<file path="config.mk">
export PLATFORM = asap7
export DESIGN_NAME = register_seq_ctrl
export DESIGN_NICKNAME = d
export VERILOG_FILES = /design/src/rtl/register_seq_ctrl.sv
export SDC_FILE = /design/constraint.sdc
export NUM_CORES = 1
export LEC_CHECK = 0
export ABC_AREA = 1
export BUFFER_PORTS_ARGS = -buffer_cell BUFx2_ASAP7_75t_R
export CAP_MARGIN = 20
export CORE_MARGIN = 1.2
export CORE_UTILIZATION = 40
export CORNER = BC
export DETAILED_ROUTE_END_ITERATION = 6
export GPL_ROUTABILITY_DRIVEN = 0
export REMOVE_ABC_BUFFERS = 1
export SYNTH_ARGS = -nofsm -noshare
export SYNTH_HDL_FRONTEND = slang
export SYNTH_SLANG_ARGS = --single-unit
</file>
<file path="constraint.sdc">
# times in ps, capacitances in fF
create_clock -name clk -period 190 [get_ports clk]
set_input_delay 9.5 -clock clk [delete_from_list [all_inputs] [get_ports clk]]
set_output_delay 9.5 -clock clk [all_outputs]
set_load 1 [all_outputs]
</file>
<file path="src/rtl/register_seq_ctrl.sv">
// register_seq_ctrl: store sequencer for the register bank.
// A start request launches a burst of single-cycle row writes to consecutive
// (wrapping) row addresses from a latched base, for a latched row count, with
// write data chosen by a latched data mode. Abort, busy and zero-length
// requests are handled.
//
// Handshake: start is sampled only in IDLE (dropped, not queued, otherwise).
// abort is sampled only in WRITE; the write shown in the sampling cycle still
// completes. done / aborted are single-cycle pulses and are mutually exclusive.
//
// Optional build macro REG_SEQ_WAIT_EN: adds a mem_ready input. While
// mem_ready is low in WRITE, the current write (address, data, strobe) and the
// index are held; a row only counts in a cycle where mem_ready is high.
// Abort is still honoured while stalled.
module register_seq_ctrl #(
  parameter int ADDR_W = 4,
  parameter int DATA_W = 16,
  parameter int CNT_W  = 4
) (
  input  logic              clk,
  input  logic              rstn,
  input  logic              start,
  input  logic              abort,
  input  logic [ADDR_W-1:0] base_addr,
  input  logic [CNT_W-1:0]  row_count,
  input  logic [1:0]        data_mode,
  input  logic [DATA_W-1:0] data_in,
`ifdef REG_SEQ_WAIT_EN
  input  logic              mem_ready,
`endif
  output logic [ADDR_W-1:0] rowaddr,
  output logic [DATA_W-1:0] wr_data,
  output logic              writemem,
  output logic              busy,
  output logic              done,
  output logic              aborted,
  output logic [1:0]        fsm_state
);

  typedef enum logic [1:0] {
    S_IDLE  = 2'd0,
    S_WRITE = 2'd1,
    S_DONE  = 2'd2,
    S_ABORT = 2'd3
  } state_t;

  state_t              state_q, state_d;
  logic [CNT_W-1:0]    idx_q, idx_d;
  logic [CNT_W-1:0]    cnt_q;
  logic [ADDR_W-1:0]   base_q;
  logic [1:0]          mode_q;
  logic [DATA_W-1:0]   data_q;
  logic                load;
  logic                advance;
  logic [ADDR_W-1:0]   cur_addr;

`ifdef REG_SEQ_WAIT_EN
  assign advance = mem_ready;
`else
  assign advance = 1'b1;
`endif

  // State, index and burst-parameter registers; parameters latch on accepted start.
  always_ff @(posedge clk or negedge rstn) begin
    if (!rstn) begin
      state_q <= S_IDLE;
      idx_q   <= '0;
      cnt_q   <= '0;
      base_q  <= '0;
      mode_q  <= '0;
      data_q  <= '0;
    end else begin
      state_q <= state_d;
      idx_q   <= idx_d;
      if (load) begin
        cnt_q  <= row_count;
        base_q <= base_addr;
        mode_q <= data_mode;
        data_q <= data_in;
      end
    end
  end

  // Next-state and index update.
  always_comb begin
    state_d = state_q;
    idx_d   = idx_q;
    load    = 1'b0;
    case (state_q)
      S_IDLE: begin
        idx_d = '0;
        if (start && !abort) begin
          load = 1'b1;
          if (row_count == '0) state_d = S_DONE;
          else                 state_d = S_WRITE;
        end
      end
      S_WRITE: begin
        if (abort) begin
          state_d = S_ABORT;
          idx_d   = '0;
        end else if (advance) begin
          if (idx_q == cnt_q - CNT_W'(1)) begin
            state_d = S_DONE;
            idx_d   = '0;
          end else begin
            idx_d = idx_q + CNT_W'(1);
          end
        end
      end
      S_DONE: begin
        state_d = S_IDLE;
        idx_d   = '0;
      end
      S_ABORT: begin
        state_d = S_IDLE;
        idx_d   = '0;
      end
      default: begin
        state_d = S_IDLE;
        idx_d   = '0;
      end
    endcase
  end

  assign cur_addr = base_q + ADDR_W'(idx_q);

  // Outputs decode straight from the state so an async reset clears them at once.
  always_comb begin
    writemem = 1'b0;
    rowaddr  = '0;
    wr_data  = '0;
    if (state_q == S_WRITE) begin
      writemem = 1'b1;
      rowaddr  = cur_addr;
      case (mode_q)
        2'd1:    wr_data = data_q;
        2'd2:    wr_data = data_q + DATA_W'(idx_q);
        default: wr_data = DATA_W'(cur_addr);
      endcase
    end
  end

  assign busy      = (state_q == S_WRITE) || (state_q == S_DONE);
  assign done      = (state_q == S_DONE);
  assign aborted   = (state_q == S_ABORT);
  assign fsm_state = state_q;

endmodule

</file>
# Word-level counts from Yosys, hierarchy flattened
# Cells that the tools add are included.
# Widths: inputs -> output; s select.
[op_classes]
addsub = 4
n_eq_ne = 8
n_mux = 14
reduce_logical = 8
[op_table]
columns = ["cell", "count"]
rows = [
  ["$pmux 16 s2", 1],
  ["$add 16x4->16", 1],
  ["$mux 16", 1],
  ["$mux 4", 3],
  ["$mux 2", 4],
  ["$pmux 4 s2", 1],
  ["$eq 2x2->1 const B", 3],
  ["$pmux 2 s3", 1],
  ["$add 4x1->4 const B", 1],
  ["$add 4x4->4", 1],
  ["$eq 2x1->1 const B", 2],
  ["$eq 4x4->1", 1],
  ["$logic_not 4->1", 1],
  ["$sub 4x1->4 const B", 1],
  ["$mux 1", 3],
  ["$ne 3x3->1 const B", 1],
  ["$reduce_or 3->1", 1],
  ["$logic_not 2->1", 1],
  ["$ne 2x2->1 const B", 1],
  ["$reduce_and 2->1", 1],
  ["$reduce_or 2->1", 1],
  ["$logic_and 1x1->1", 1],
  ["$logic_not 1->1", 1],
  ["$logic_or 1x1->1", 1],
]
[word_totals]
ff_bits = 32
output_inout_bits = 26

# Longest topological paths before layout
# Gate-level depths: netlist of the first run.
[depth]
depth_word = 5
mapped_depth = 9

# Least setup slack after synthesis of the first run
# Ideal clock, no wire load.
[synth_path]
path_type = "register -> output"
startpoint = "register idx_q[0]"
endpoint = "output port wr_data[3]"
arrival_ps = 201.3
t_required_ps = 180.5
path_slack_ps = -20.8
path_stages_with_launch = 9
n_path_buf = 1
cell_sequence = "DFFASRHQNx1 -> BUFx2 -> NOR2x1 -> FAx1 -> FAx1 -> XOR2x2 -> XOR2x2 -> AOI22x1 -> AOI21x1"
[synth_between]
elab_chain_len = 3
elab_cells_between_ends = 4
[synth_lines]
columns = ["element", "line_no", "rtl"]
rows = [
  ["start: declaration", "48", "logic [CNT_W-1:0] idx_q, idx_d;"],
  ["start signal: assignment", "74", "idx_q <= idx_d;"],
  ["$add 16x4->16 or $add 4x4->4 (tied branches)", "138, 126", ""],
  ["$pmux 16 s2 *", "136", "case (mode_q)"],
  ["$mux 16 *", "133", "if (state_q == S_WRITE) begin"],
  ["end: declaration", "32", "output logic [DATA_W-1:0] wr_data,"],
]
# Mark *: on every way between the ends. The rest lies on a longest branch, timed or not.

# Worst setup path after layout of the first run
# Ends and elaborated chain as after synthesis.

==> metrics.cfg, run 1 <==
[power_and_ir_drop]
p_per_area_nw_per_um2=38090
peakVddDrop_v=0.008154
power_leakage_uw=0.03060

[sta]
setup_ws_ps=-56.83
slew_headroom_pct=65.72
fin_crit_ps=246.8
final-setup-viol-count=18
finalMaxSlewViolations=0
clock_skew_ps=3.266
final-hold-violation-count=0
worst_pin_slew_ps=109.7
rsz0062_at_grt=yes
timing.final.crit_share_pct=129.9
max_freq_ghz=4.051

[floorplan]
die_x_um=12.19
row_count=35
initial_utilization_pct=41.78
io_pins=56
coreArea_sq_um=91.85
dieArea_sq_um=148.7
die_h_um=12.19

[yosys]
synth_seq_cells=32
yosysWarnings=1
synthFlopType=DFFASRHQNx1
synth_top_area_share_pct=31.61
syn-mean-instance-area_sq_um=0.1279
synthArstFlopShare_pct=100.0
yosys-top-cells-area=DFFASRHQNx1, NOR2x1, NAND2x1
ys_seq_area_share_pct=31.61
synth_top_cell_by_area=DFFASRHQNx1
ys_top_cells_by_count=INVx1, DFFASRHQNx1, NOR2x1
netlist_area_sq_um=38.38
yosys.cell_types.count=33
yosysMostFrequentCell=INVx1
syn_inst=300

[clock_network]
cts_tree=built
clock_sinks=32
cts-root-buf=BUFx2
clk_path_buf_depth=2
path_clk_slew_ps=23
insertion_delay_ps=38
htree_levels=2
cts_made_buffers=5

[global_routing]
grt_util_all_layers_pct=7.204
grt_pass1_vias=2992
grt_start_max_net_pins=33
gr-total-overflow=0
grt_pass1_wl_um=1396

[placement]
dp_slack_ps=-14.55
dp.final_hpwl_um=673.7
portBuffers=55
placed_cells_incl_taps=480

[routing]
final_antenna_net_count=0
drt_iter0_drc=61
firstDrtPassIters=2
top_signal_layer_used=M5
viasPerCell=5.850
routed-wl-m4_um=73
drc=0
wl_m3_um=426
drt_wl_total_um=869
wire_per_inst_um=1.630
vias=3118
drt-m2-wl_um=338

[critical_path]
crit_type=register to primary output
worstSetupStartpointType=register
required_ps=181
crit_path_max_fanout=3
arrival_ps=237
endpoint_kind=primary output

[cells_and_area]
n_antenna_cell=0
final_nets=495
drive_gt1_share_pct=46.00
layoutNonFillerInstCount=533
nFillCells=553
syn_to_final_growth_pct=37.38

[min_path]
min_path_type=input port to register

[outcome]
failed_checks=negative setup slack
status=finished, violations left

[run]
max_cap_violations=0

[flip-flops by register name, summed over array words and instances (netlist names)]
name,flops
data_q,16
fsm_state,2
base_q,4
cnt_q,4
mode_q,2
idx_q,4
[metal layers]
layer	vias up	track usage, %
M1	1248	-
M2	1690	16.25
M3	149	14.71
M4	31	2.182
M5	0	1.837
M6	0	0
M7	-	0
[repair_timing]
action,in CTS,in global routing
endpoints found under the setup margin,18,22
hold endpoints to repair,58,0
hold buffers,38,0
setup buffers,4,4
pin swaps,17,13
resized for setup,20,9
[through the flow]
step	setup TNS [ps]	power [uW]	instance area, sq um	hold WS, ps	util [%]
after floorplan	-209.9	1406	38.26	-7.404	-
after global placement	-50.29	1766	47.90	25.94	52.14
after detailed placement	-68.78	1772	47.90	26.02	52.14
after CTS	-782.3	2000	52.18	2.041	56.81
after global routing	-932.2	2089	52.72	0.7990	57.40
final	-752.6	2008	52.72	2.318	57.40
[where the power goes]
part           total (uW)  internal [uW]  switching, uW
clock                 161           72.4           89.0
combinational        1320            656            663
sequential            528            399            129
total                2010           1130            881
[path summary, 6_finish.rpt]
path / from / to / slack (ps) / cells past startpoint
worst max-delay path: idx_q[0]$_DFF_PN0_ / wr_data[3] / -57 / 8
worst min-delay path: data_in[14] / data_q[14]$_DFFE_PN0P_ / 2 / 4
worst max register to register: idx_q[1]$_DFF_PN0_ / idx_q[3]$_DFF_PN0_ / 7 / 7
worst min register to register: base_q[3]$_DFFE_PN0P_ / base_q[3]$_DFFE_PN0P_ / 51 / 2
max in group asynchronous: rstn / base_q[2]$_DFFE_PN0P_ / 127 / 4
min in group asynchronous: rstn / data_q[11]$_DFFE_PN0P_ / 10 / 3
[cell type report]
type                            count  area [sq um]  area share [%]
Multi-Input combinational cell    213         23.07           43.75
Sequential cell                    32         12.13           23.01
Timing Repair Buffer              137         11.42           21.65
Tap cell                           70         2.041           3.872
Inverter                           41         1.983           3.761
Tie cell                           32         1.400           2.655
Clock buffer                        8        0.6853           1.300
[placed cells by master, fill, tap and decap left out]
cell,instances
OA21x2,13
OAI21x1,15
XNOR2x2,1
OA211x2,1
AND2x2,11
NOR3x1,5
BUFx8,1
OR3x1,2
BUFx2,82
NOR2x2,13
DFFASRHQNx1,32
AO21x1,19
AOI21x1,17
AND2x4,1
INVx2,8
NAND3x1,5
OA22x2,1
NOR2x1,28
NAND2x1,30
INVx3,1
AND3x1,25
AO22x1,1
AOI22x1,2
INVx4,1
OAI22x1,2
XOR2x2,9
AO32x1,1
INVx1,31
FAx1,3
BUFx3,53
TIEHIx1,32
BUFx6f,9
NAND2x2,5
OR2x2,3
[kinds of logic (layout without fill, tap and decap cells)]
family | Yosys count | after routing | synth area share [%]
buffers and inverters | 54 | 186 | 8.929
flip-flops | 32 | 32 | 31.61
AND/OR/NAND/NOR | 128 | 128 | 33.21
other | 1 | 32 | 0.1140
AO/OA/AOI/OAI | 72 | 72 | 20.36
adder cells (fa/ha/maj) | 3 | 3 | 1.596
XOR/XNOR | 10 | 10 | 4.179
[critical path: stages, from the launching register on]
cell         delay [ps]
DFFASRHQNx1          56
NOR2x1               15
FAx1                 19
FAx1                 23
XOR2x2               30
XOR2x2               25
AOI22x1               8
AOI21x1               9
BUFx3                13
No activity file was read; power rests on OpenSTA's default activity.
==> inputs of run 2 (changes only) <==
--- a/config.mk
+++ b/config.mk
@@ -8,11 +8,14 @@
 export ABC_AREA = 1
 export BUFFER_PORTS_ARGS = -buffer_cell BUFx2_ASAP7_75t_R
 export CAP_MARGIN = 20
+export CELL_PAD_IN_SITES_DETAIL_PLACEMENT = 0
+export CELL_PAD_IN_SITES_GLOBAL_PLACEMENT = 1
 export CORE_MARGIN = 1.2
 export CORE_UTILIZATION = 40
 export CORNER = BC
 export DETAILED_ROUTE_END_ITERATION = 6
 export GPL_ROUTABILITY_DRIVEN = 0
+export PLACE_DENSITY_LB_ADDON = 0.1
 export REMOVE_ABC_BUFFERS = 1
 export SYNTH_ARGS = -nofsm -noshare
 export SYNTH_HDL_FRONTEND = slang
==> run 2 against run 1 <==
Net effect:
- the run still ends with negative setup slack unresolved
- first-iteration DRC count down 31%
- utilization down 0.46 points
- via count about the same
- combinational power down 4%
- cell count up 0.38%
- critical path depth unchanged
- global-route usage about the same
- cell area down 0.80%
- hold slack worse by 1.2 ps
- critical endpoint unchanged
- highest routed layer unchanged
==> metrics.cfg, run 2 (synthesized netlist as in run 1, its figures left out) <==
[cells_and_area]
drive_gt1_share_pct=44.95  ; was 46.00%
layout_commonest_cell=BUFx2  ; unchanged
layoutNonFillerInstCount=535  ; was 533
final_nets=497  ; was 495
syn_to_final_growth_pct=36.28  ; was 37.38%
nFillCells=564  ; was 553
n_antenna_cell=0  ; unchanged
multi_input_area_sq_um=22.83  ; was 23.07 sq um
top_register=data_q  ; unchanged
regArea_sq_um=12.13  ; unchanged
mostFrequentLayoutCells=BUFx2, BUFx3, INVx1, DFFASRHQNx1, TIEHIx1  ; was BUFx2, BUFx3, DFFASRHQNx1, TIEHIx1, INVx1
largest_reg_flops=16  ; unchanged

[clock_network]
path_clk_slew_ps=26  ; was 23 ps
cts_tree=built  ; unchanged
clock_sinks=32  ; unchanged
cts-root-buf=BUFx2  ; unchanged
insertion_delay_ps=38  ; about the same
cts_made_buffers=5  ; unchanged
clk_path_buf_depth=2  ; unchanged
htree_levels=2  ; unchanged

[outcome]
failed_checks=negative setup slack  ; unchanged
status=finished, violations left  ; unchanged

[routing]
routed-wl-m4_um=67  ; was 73 um
drt_iter0_drc=42  ; was 61
final_antenna_net_count=0  ; unchanged
wl_m3_um=396  ; was 426 um
drt-m2-wl_um=350  ; was 338 um
viasPerCell=5.824  ; was 5.850
vias=3116  ; was 3118
drt_wl_total_um=850  ; was 869 um
drc=0  ; unchanged
wire_per_inst_um=1.589  ; was 1.630 um
firstDrtPassIters=3  ; was 2

[critical_path]
required_ps=181  ; about the same
crit_path_max_fanout=4  ; was 3
worstSetupStartpointType=register  ; unchanged
arrival_ps=243  ; was 237 ps
crit_type=register to primary output  ; unchanged
endpoint_kind=primary output  ; unchanged

[floorplan]
die_x_um=12.19  ; unchanged
initial_utilization_pct=41.78  ; unchanged
coreArea_sq_um=91.85  ; unchanged
die_h_um=12.19  ; unchanged
dieArea_sq_um=148.7  ; unchanged
row_count=35  ; unchanged
io_pins=56  ; unchanged

[placement]
dp_slack_ps=-17.79  ; was -14.55 ps
placed_cells_incl_taps=474  ; was 480
portBuffers=55  ; unchanged
dp.final_hpwl_um=662.8  ; was 673.7 um

[sta]
slew_headroom_pct=78.75  ; was 65.72%
fin_crit_ps=253.0  ; was 246.8 ps
final-hold-violation-count=0  ; unchanged
rsz0062_at_grt=yes  ; unchanged
finalMaxSlewViolations=0  ; unchanged
max_freq_ghz=3.953  ; was 4.051 GHz
timing.final.crit_share_pct=133.1  ; was 129.9%
final-setup-viol-count=19  ; was 18
worst_pin_slew_ps=68.01  ; was 109.7 ps
clock_skew_ps=2.978  ; was 3.266 ps
setup_ws_ps=-62.96  ; was -56.83 ps

[power_and_ir_drop]
p_per_area_nw_per_um2=37660  ; was 38090 nW/um^2
power_leakage_uw=0.02971  ; was 0.03060 uW
peakVddDrop_v=0.009600  ; was 0.008154 V

[global_routing]
grt_pass1_vias=2908  ; was 2992
grt_util_all_layers_pct=7.166  ; was 7.204%
grt_pass1_wl_um=1375  ; was 1396 um
gr-total-overflow=0  ; unchanged
grt_start_max_net_pins=19  ; was 33

[run]
max_cap_violations=0  ; unchanged

[min_path]
min_path_type=input port to register  ; unchanged

[run 2: changes by cell type in the layout (fill, tap and decap cells not counted), sizes merged]
cell  change
INV       +1
BUF       +1
[run 2: through the flow]
step / setup TNS [ps] / power (uW) / util [%] / instance area, sq um / hold slack [ps]
after floorplan: -209.9 / 1406 / - / 38.26 / -7.404
after global placement: -96.33 / 1732 / 51.38 / 47.20 / 26.04
after detailed placement: -110.9 / 1737 / 51.38 / 47.20 / 26.04
after CTS: -855.7 / 1967 / 56.16 / 51.58 / 0.05587
after global routing: -1019 / 2055 / 56.94 / 52.30 / 0.03389
final: -863.3 / 1970 / 56.94 / 52.30 / 1.092
[run 2: path summary, 6_finish.rpt]
path	from	cells after the start	end	slack [ps]
min in group asynchronous	rstn	4	idx_q[0]$_DFF_PN0_	10
worst max register to register	idx_q[3]$_DFF_PN0_	7	idx_q[2]$_DFF_PN0_	6
worst max-delay path	idx_q[0]$_DFF_PN0_	8	wr_data[3]	-63
max in group asynchronous	rstn	5	mode_q[1]$_DFFE_PN0P_	127
worst min register to register	cnt_q[3]$_DFFE_PN0P_	2	cnt_q[3]$_DFFE_PN0P_	52
worst min-delay path	data_in[8]	4	data_q[8]$_DFFE_PN0P_	1
[run 2: worst max-delay path: stages, from the launching register on]
cell,delay (ps)
DFFASRHQNx1,59
NOR2x1,16
FAx1,20
FAx1,23
XOR2x2,30
XOR2x2,25
AOI22x1,9
AOI21x1,9
BUFx3,14
[run 2: timing repair]
action                                 in CTS  in global routing
setup buffers                               5                  5
resized for setup                          19                  1
endpoints found under the hold margin      58                  5
hold buffers                               41                  5
setup endpoints to repair                  24                 24
pin swaps                                  23                  7
[run 2: cell type report]
class                   instances  share of cell area, %
clock buffers                   7                  1.366
clock inverters                 1                 0.1394
inverters                      41                  3.736
multi-input cells             213                  43.66
flip-flops and latches         32                  23.19
well taps                      70                  3.903
tie cells                      32                  2.676
repair buffers                139                  21.33
[run 2: metal layers]
| layer | up-vias | track usage (%) | share of wire (%) |
|---|---|---|---|
| M1 | 1252 | - | - |
| M2 | 1680 | 16.65 | 41 |
| M3 | 146 | 13.84 | 47 |
| M4 | 38 | 2.342 | 7.9 |
| M5 | 0 | 2.166 | 4.1 |
| M6 | 0 | 0 | 0 |
| M7 | - | 0 | 0 |
[run 2: report_power, final]
group	switching, uW	total (uW)	internal, uW
clock	96.8	182	85.6
sequential	123	522	399
combinational	649	1270	617
==> inputs of run 3 (changes only) <==
--- a/config.mk
+++ b/config.mk
@@ -8,13 +8,14 @@
 export ABC_AREA = 1
 export BUFFER_PORTS_ARGS = -buffer_cell BUFx2_ASAP7_75t_R
 export CAP_MARGIN = 20
-export CELL_PAD_IN_SITES_DETAIL_PLACEMENT = 0
-export CELL_PAD_IN_SITES_GLOBAL_PLACEMENT = 1
+export CELL_PAD_IN_SITES_DETAIL_PLACEMENT = 1
+export CELL_PAD_IN_SITES_GLOBAL_PLACEMENT = 2
 export CORE_MARGIN = 1.2
-export CORE_UTILIZATION = 40
+export CORE_UTILIZATION = 33
 export CORNER = BC
 export DETAILED_ROUTE_END_ITERATION = 6
 export GPL_ROUTABILITY_DRIVEN = 0
+export MAX_ROUTING_LAYER = M5
 export PLACE_DENSITY_LB_ADDON = 0.1
 export REMOVE_ABC_BUFFERS = 1
 export SYNTH_ARGS = -nofsm -noshare
==> run 3 against run 2 <==
Net effect:
- the run still ends with negative setup slack unresolved
- maximum frequency up 1.6%
- utilization down 8.9 points
- setup slack better by 4.0 ps
- largest power group unchanged
- cell count up 3.7%
==> metrics.cfg, run 3 (synthesized netlist as in run 1, its figures left out) <==
[outcome]
status=finished, violations left  ; unchanged
failed_checks=negative setup slack  ; unchanged

[placement]
dp.final_hpwl_um=722.3  ; was 662.8 um
portBuffers=55  ; unchanged
placed_cell_area_sq_um=47.92  ; was 47.20 sq um

[sta]
setup_ws_ps=-58.98  ; was -62.96 ps
clock_skew_ps=2.445  ; was 2.978 ps
final-setup-viol-count=23  ; was 19
max_freq_ghz=4.016  ; was 3.953 GHz
final-hold-violation-count=0  ; unchanged
tns_ps=-790.0  ; was -863.3 ps
fin_crit_ps=249.0  ; was 253.0 ps
finalMaxSlewViolations=0  ; unchanged
slew_headroom_pct=67.43  ; was 78.75%
timing.final.crit_share_pct=131.0  ; was 133.1%
rsz0062_at_grt=yes  ; unchanged
worst_pin_slew_ps=104.2  ; was 68.01 ps

[clock_network]
clock_sinks=32  ; unchanged
clk_path_buf_depth=2  ; unchanged
cts_tree=built  ; unchanged
cts_made_buffers=5  ; unchanged
cts-root-buf=BUFx4  ; was BUFx2
insertion_delay_ps=41  ; was 38 ps
htree_levels=2  ; unchanged
path_clk_slew_ps=15  ; was 26 ps

[cells_and_area]
design_area_sq_um=54.03  ; was 52.30 sq um
nFillCells=832  ; was 564
final_nets=510  ; was 497
top_register=data_q  ; unchanged
syn_to_final_growth_pct=40.80  ; was 36.28%
drive_gt1_share_pct=47.38  ; was 44.95%
layout_commonest_cell=BUFx2  ; unchanged
mostFrequentLayoutCells=BUFx2, BUFx3, DFFASRHQNx1, TIEHIx1, NAND2x1  ; was BUFx2, BUFx3, INVx1, DFFASRHQNx1, TIEHIx1
largest_reg_flops=16  ; unchanged
n_antenna_cell=0  ; unchanged

[global_routing]
grt_pass1_vias=3177  ; was 2908
grt_pass1_wl_um=1501  ; was 1375 um
grt_start_max_net_pins=28  ; was 19
grt_util_all_layers_pct=8.688  ; was 7.166%
gr-total-overflow=0  ; unchanged

[run]
max_cap_violations=0  ; unchanged

[min_path]
min_path_type=input port to async pin  ; was input port to register

[critical_path]
crit_path_top_delay_cell=DFFASRHQNx1  ; unchanged
worstSetupStartpointType=register  ; unchanged
reg2reg_slack_ps=-2  ; was 6 ps
endpoint_kind=primary output  ; unchanged
cp_cell_sequence=NOR2x1, FAx1, FAx1, XOR2x2, XOR2x2, AOI22x1, AOI21x1, BUFx3  ; unchanged
crit_path_max_fanout=3  ; was 4
r2r_start=idx_q[3]$_DFF_PN0_  ; unchanged
crit_type=register to primary output  ; unchanged
required_ps=181  ; about the same
arrival_ps=239  ; was 243 ps
startpoint=idx_q[0]$_DFF_PN0_  ; unchanged
crit_path_max_incr_delay_ps=54  ; was 59 ps

[floorplan]
coreArea_sq_um=112.6  ; was 91.85 sq um
row_count=39  ; was 35
die_x_um=13.18  ; was 12.19 um
die_h_um=13.18  ; was 12.19 um
io_pins=56  ; unchanged
dieArea_sq_um=173.8  ; was 148.7 sq um
initial_utilization_pct=34.08  ; was 41.78%

[power_and_ir_drop]
peakVddDrop_v=0.01027  ; was 0.009600 V
p_per_area_nw_per_um2=38550  ; was 37660 nW/um^2
power_leakage_uw=0.03157  ; was 0.02971 uW

[routing]
drc=0  ; unchanged
viasPerCell=5.650  ; was 5.824
drt_wl_total_um=939  ; was 850 um
drt_iter0_drc=27  ; was 42
wire_per_inst_um=1.692  ; was 1.589 um
final_antenna_net_count=0  ; unchanged
firstDrtPassIters=3  ; unchanged
vias=3136  ; was 3116

[run 3: per-stage QoR]
step | hold slack (ps) | utilization, % | instances | setup slack [ps] | total power, uW
floorplan | -7.404 | - | 318 | -29.37 | 1406
global placement | 26.12 | 42.57 | 489 | -17.73 | 1760
detailed placement | 26.18 | 42.57 | 489 | -19.28 | 1769
CTS | 0.03339 | 46.96 | 544 | -61.11 | 2043
global route | -0.1074 | 47.99 | 555 | -70.22 | 2176
finish | 0.6753 | 47.99 | 555 | -58.98 | 2083
[run 3: repair_timing]
| action | in CTS | in global routing |
|---|---|---|
| setup endpoints to repair | 25 | 26 |
| hold buffers | 44 | 0 |
| cloned | 0 | 0 |
| setup buffers | 5 | 12 |
| pin swaps | 22 | 15 |
| endpoints found under the hold margin | 58 | 0 |
| resized for setup | 25 | 7 |
[run 3: area by class of cell]
class / count / area, sq um / area share (%)
clock buffers: 7 / 0.8165 / 1.511
repair buffers: 152 / 12.44 / 23.02
multi-input cells: 213 / 22.98 / 42.53
well taps: 78 / 2.274 / 4.209
inverters: 41 / 1.997 / 3.697
flip-flops and latches: 32 / 12.13 / 22.45
tie cells: 32 / 1.400 / 2.590
[run 3: worst paths after layout]
path / to / cells past startpoint
worst max register to register: fsm_state[0]$_DFFE_PN0P_ / 6
worst max-delay path: wr_data[3] / 8
worst min register to register: cnt_q[3]$_DFFE_PN0P_ / 2
max in group asynchronous: data_q[6]$_DFFE_PN0P_ / 4
worst min-delay path: data_q[9]$_DFFE_PN0P_ / 3
min in group clk: data_q[3]$_DFFE_PN0P_ / 4
[run 3: power by group]
group / internal (uW) / switching [uW]
Sequential: 401 / 123
Combinational: 691 / 676
Clock: 105 / 87.4
[run 3: worst max-delay path: cells and delay by family, from the launching register on]
family | cells | cell delay, ps
compound gates | 2 | 17
xor+xnor | 2 | 55
fa+ha+maj | 2 | 42
buf+inv | 1 | 14
flops | 1 | 54
simple gates | 1 | 15
[run 3: per-layer routing]
| layer | track usage [%] | vias to the layer above | wire [um] |
|---|---|---|---|
| M3 | 13.61 | 112 | 454 |
| M6 | - | 0 | 0 |
| M5 | 2.443 | 0 | 38 |
| M1 | - | 1277 | - |
| M2 | 14.81 | 1706 | 405 |
| M7 | - | - | 0 |
| M4 | 1.568 | 41 | 41 |
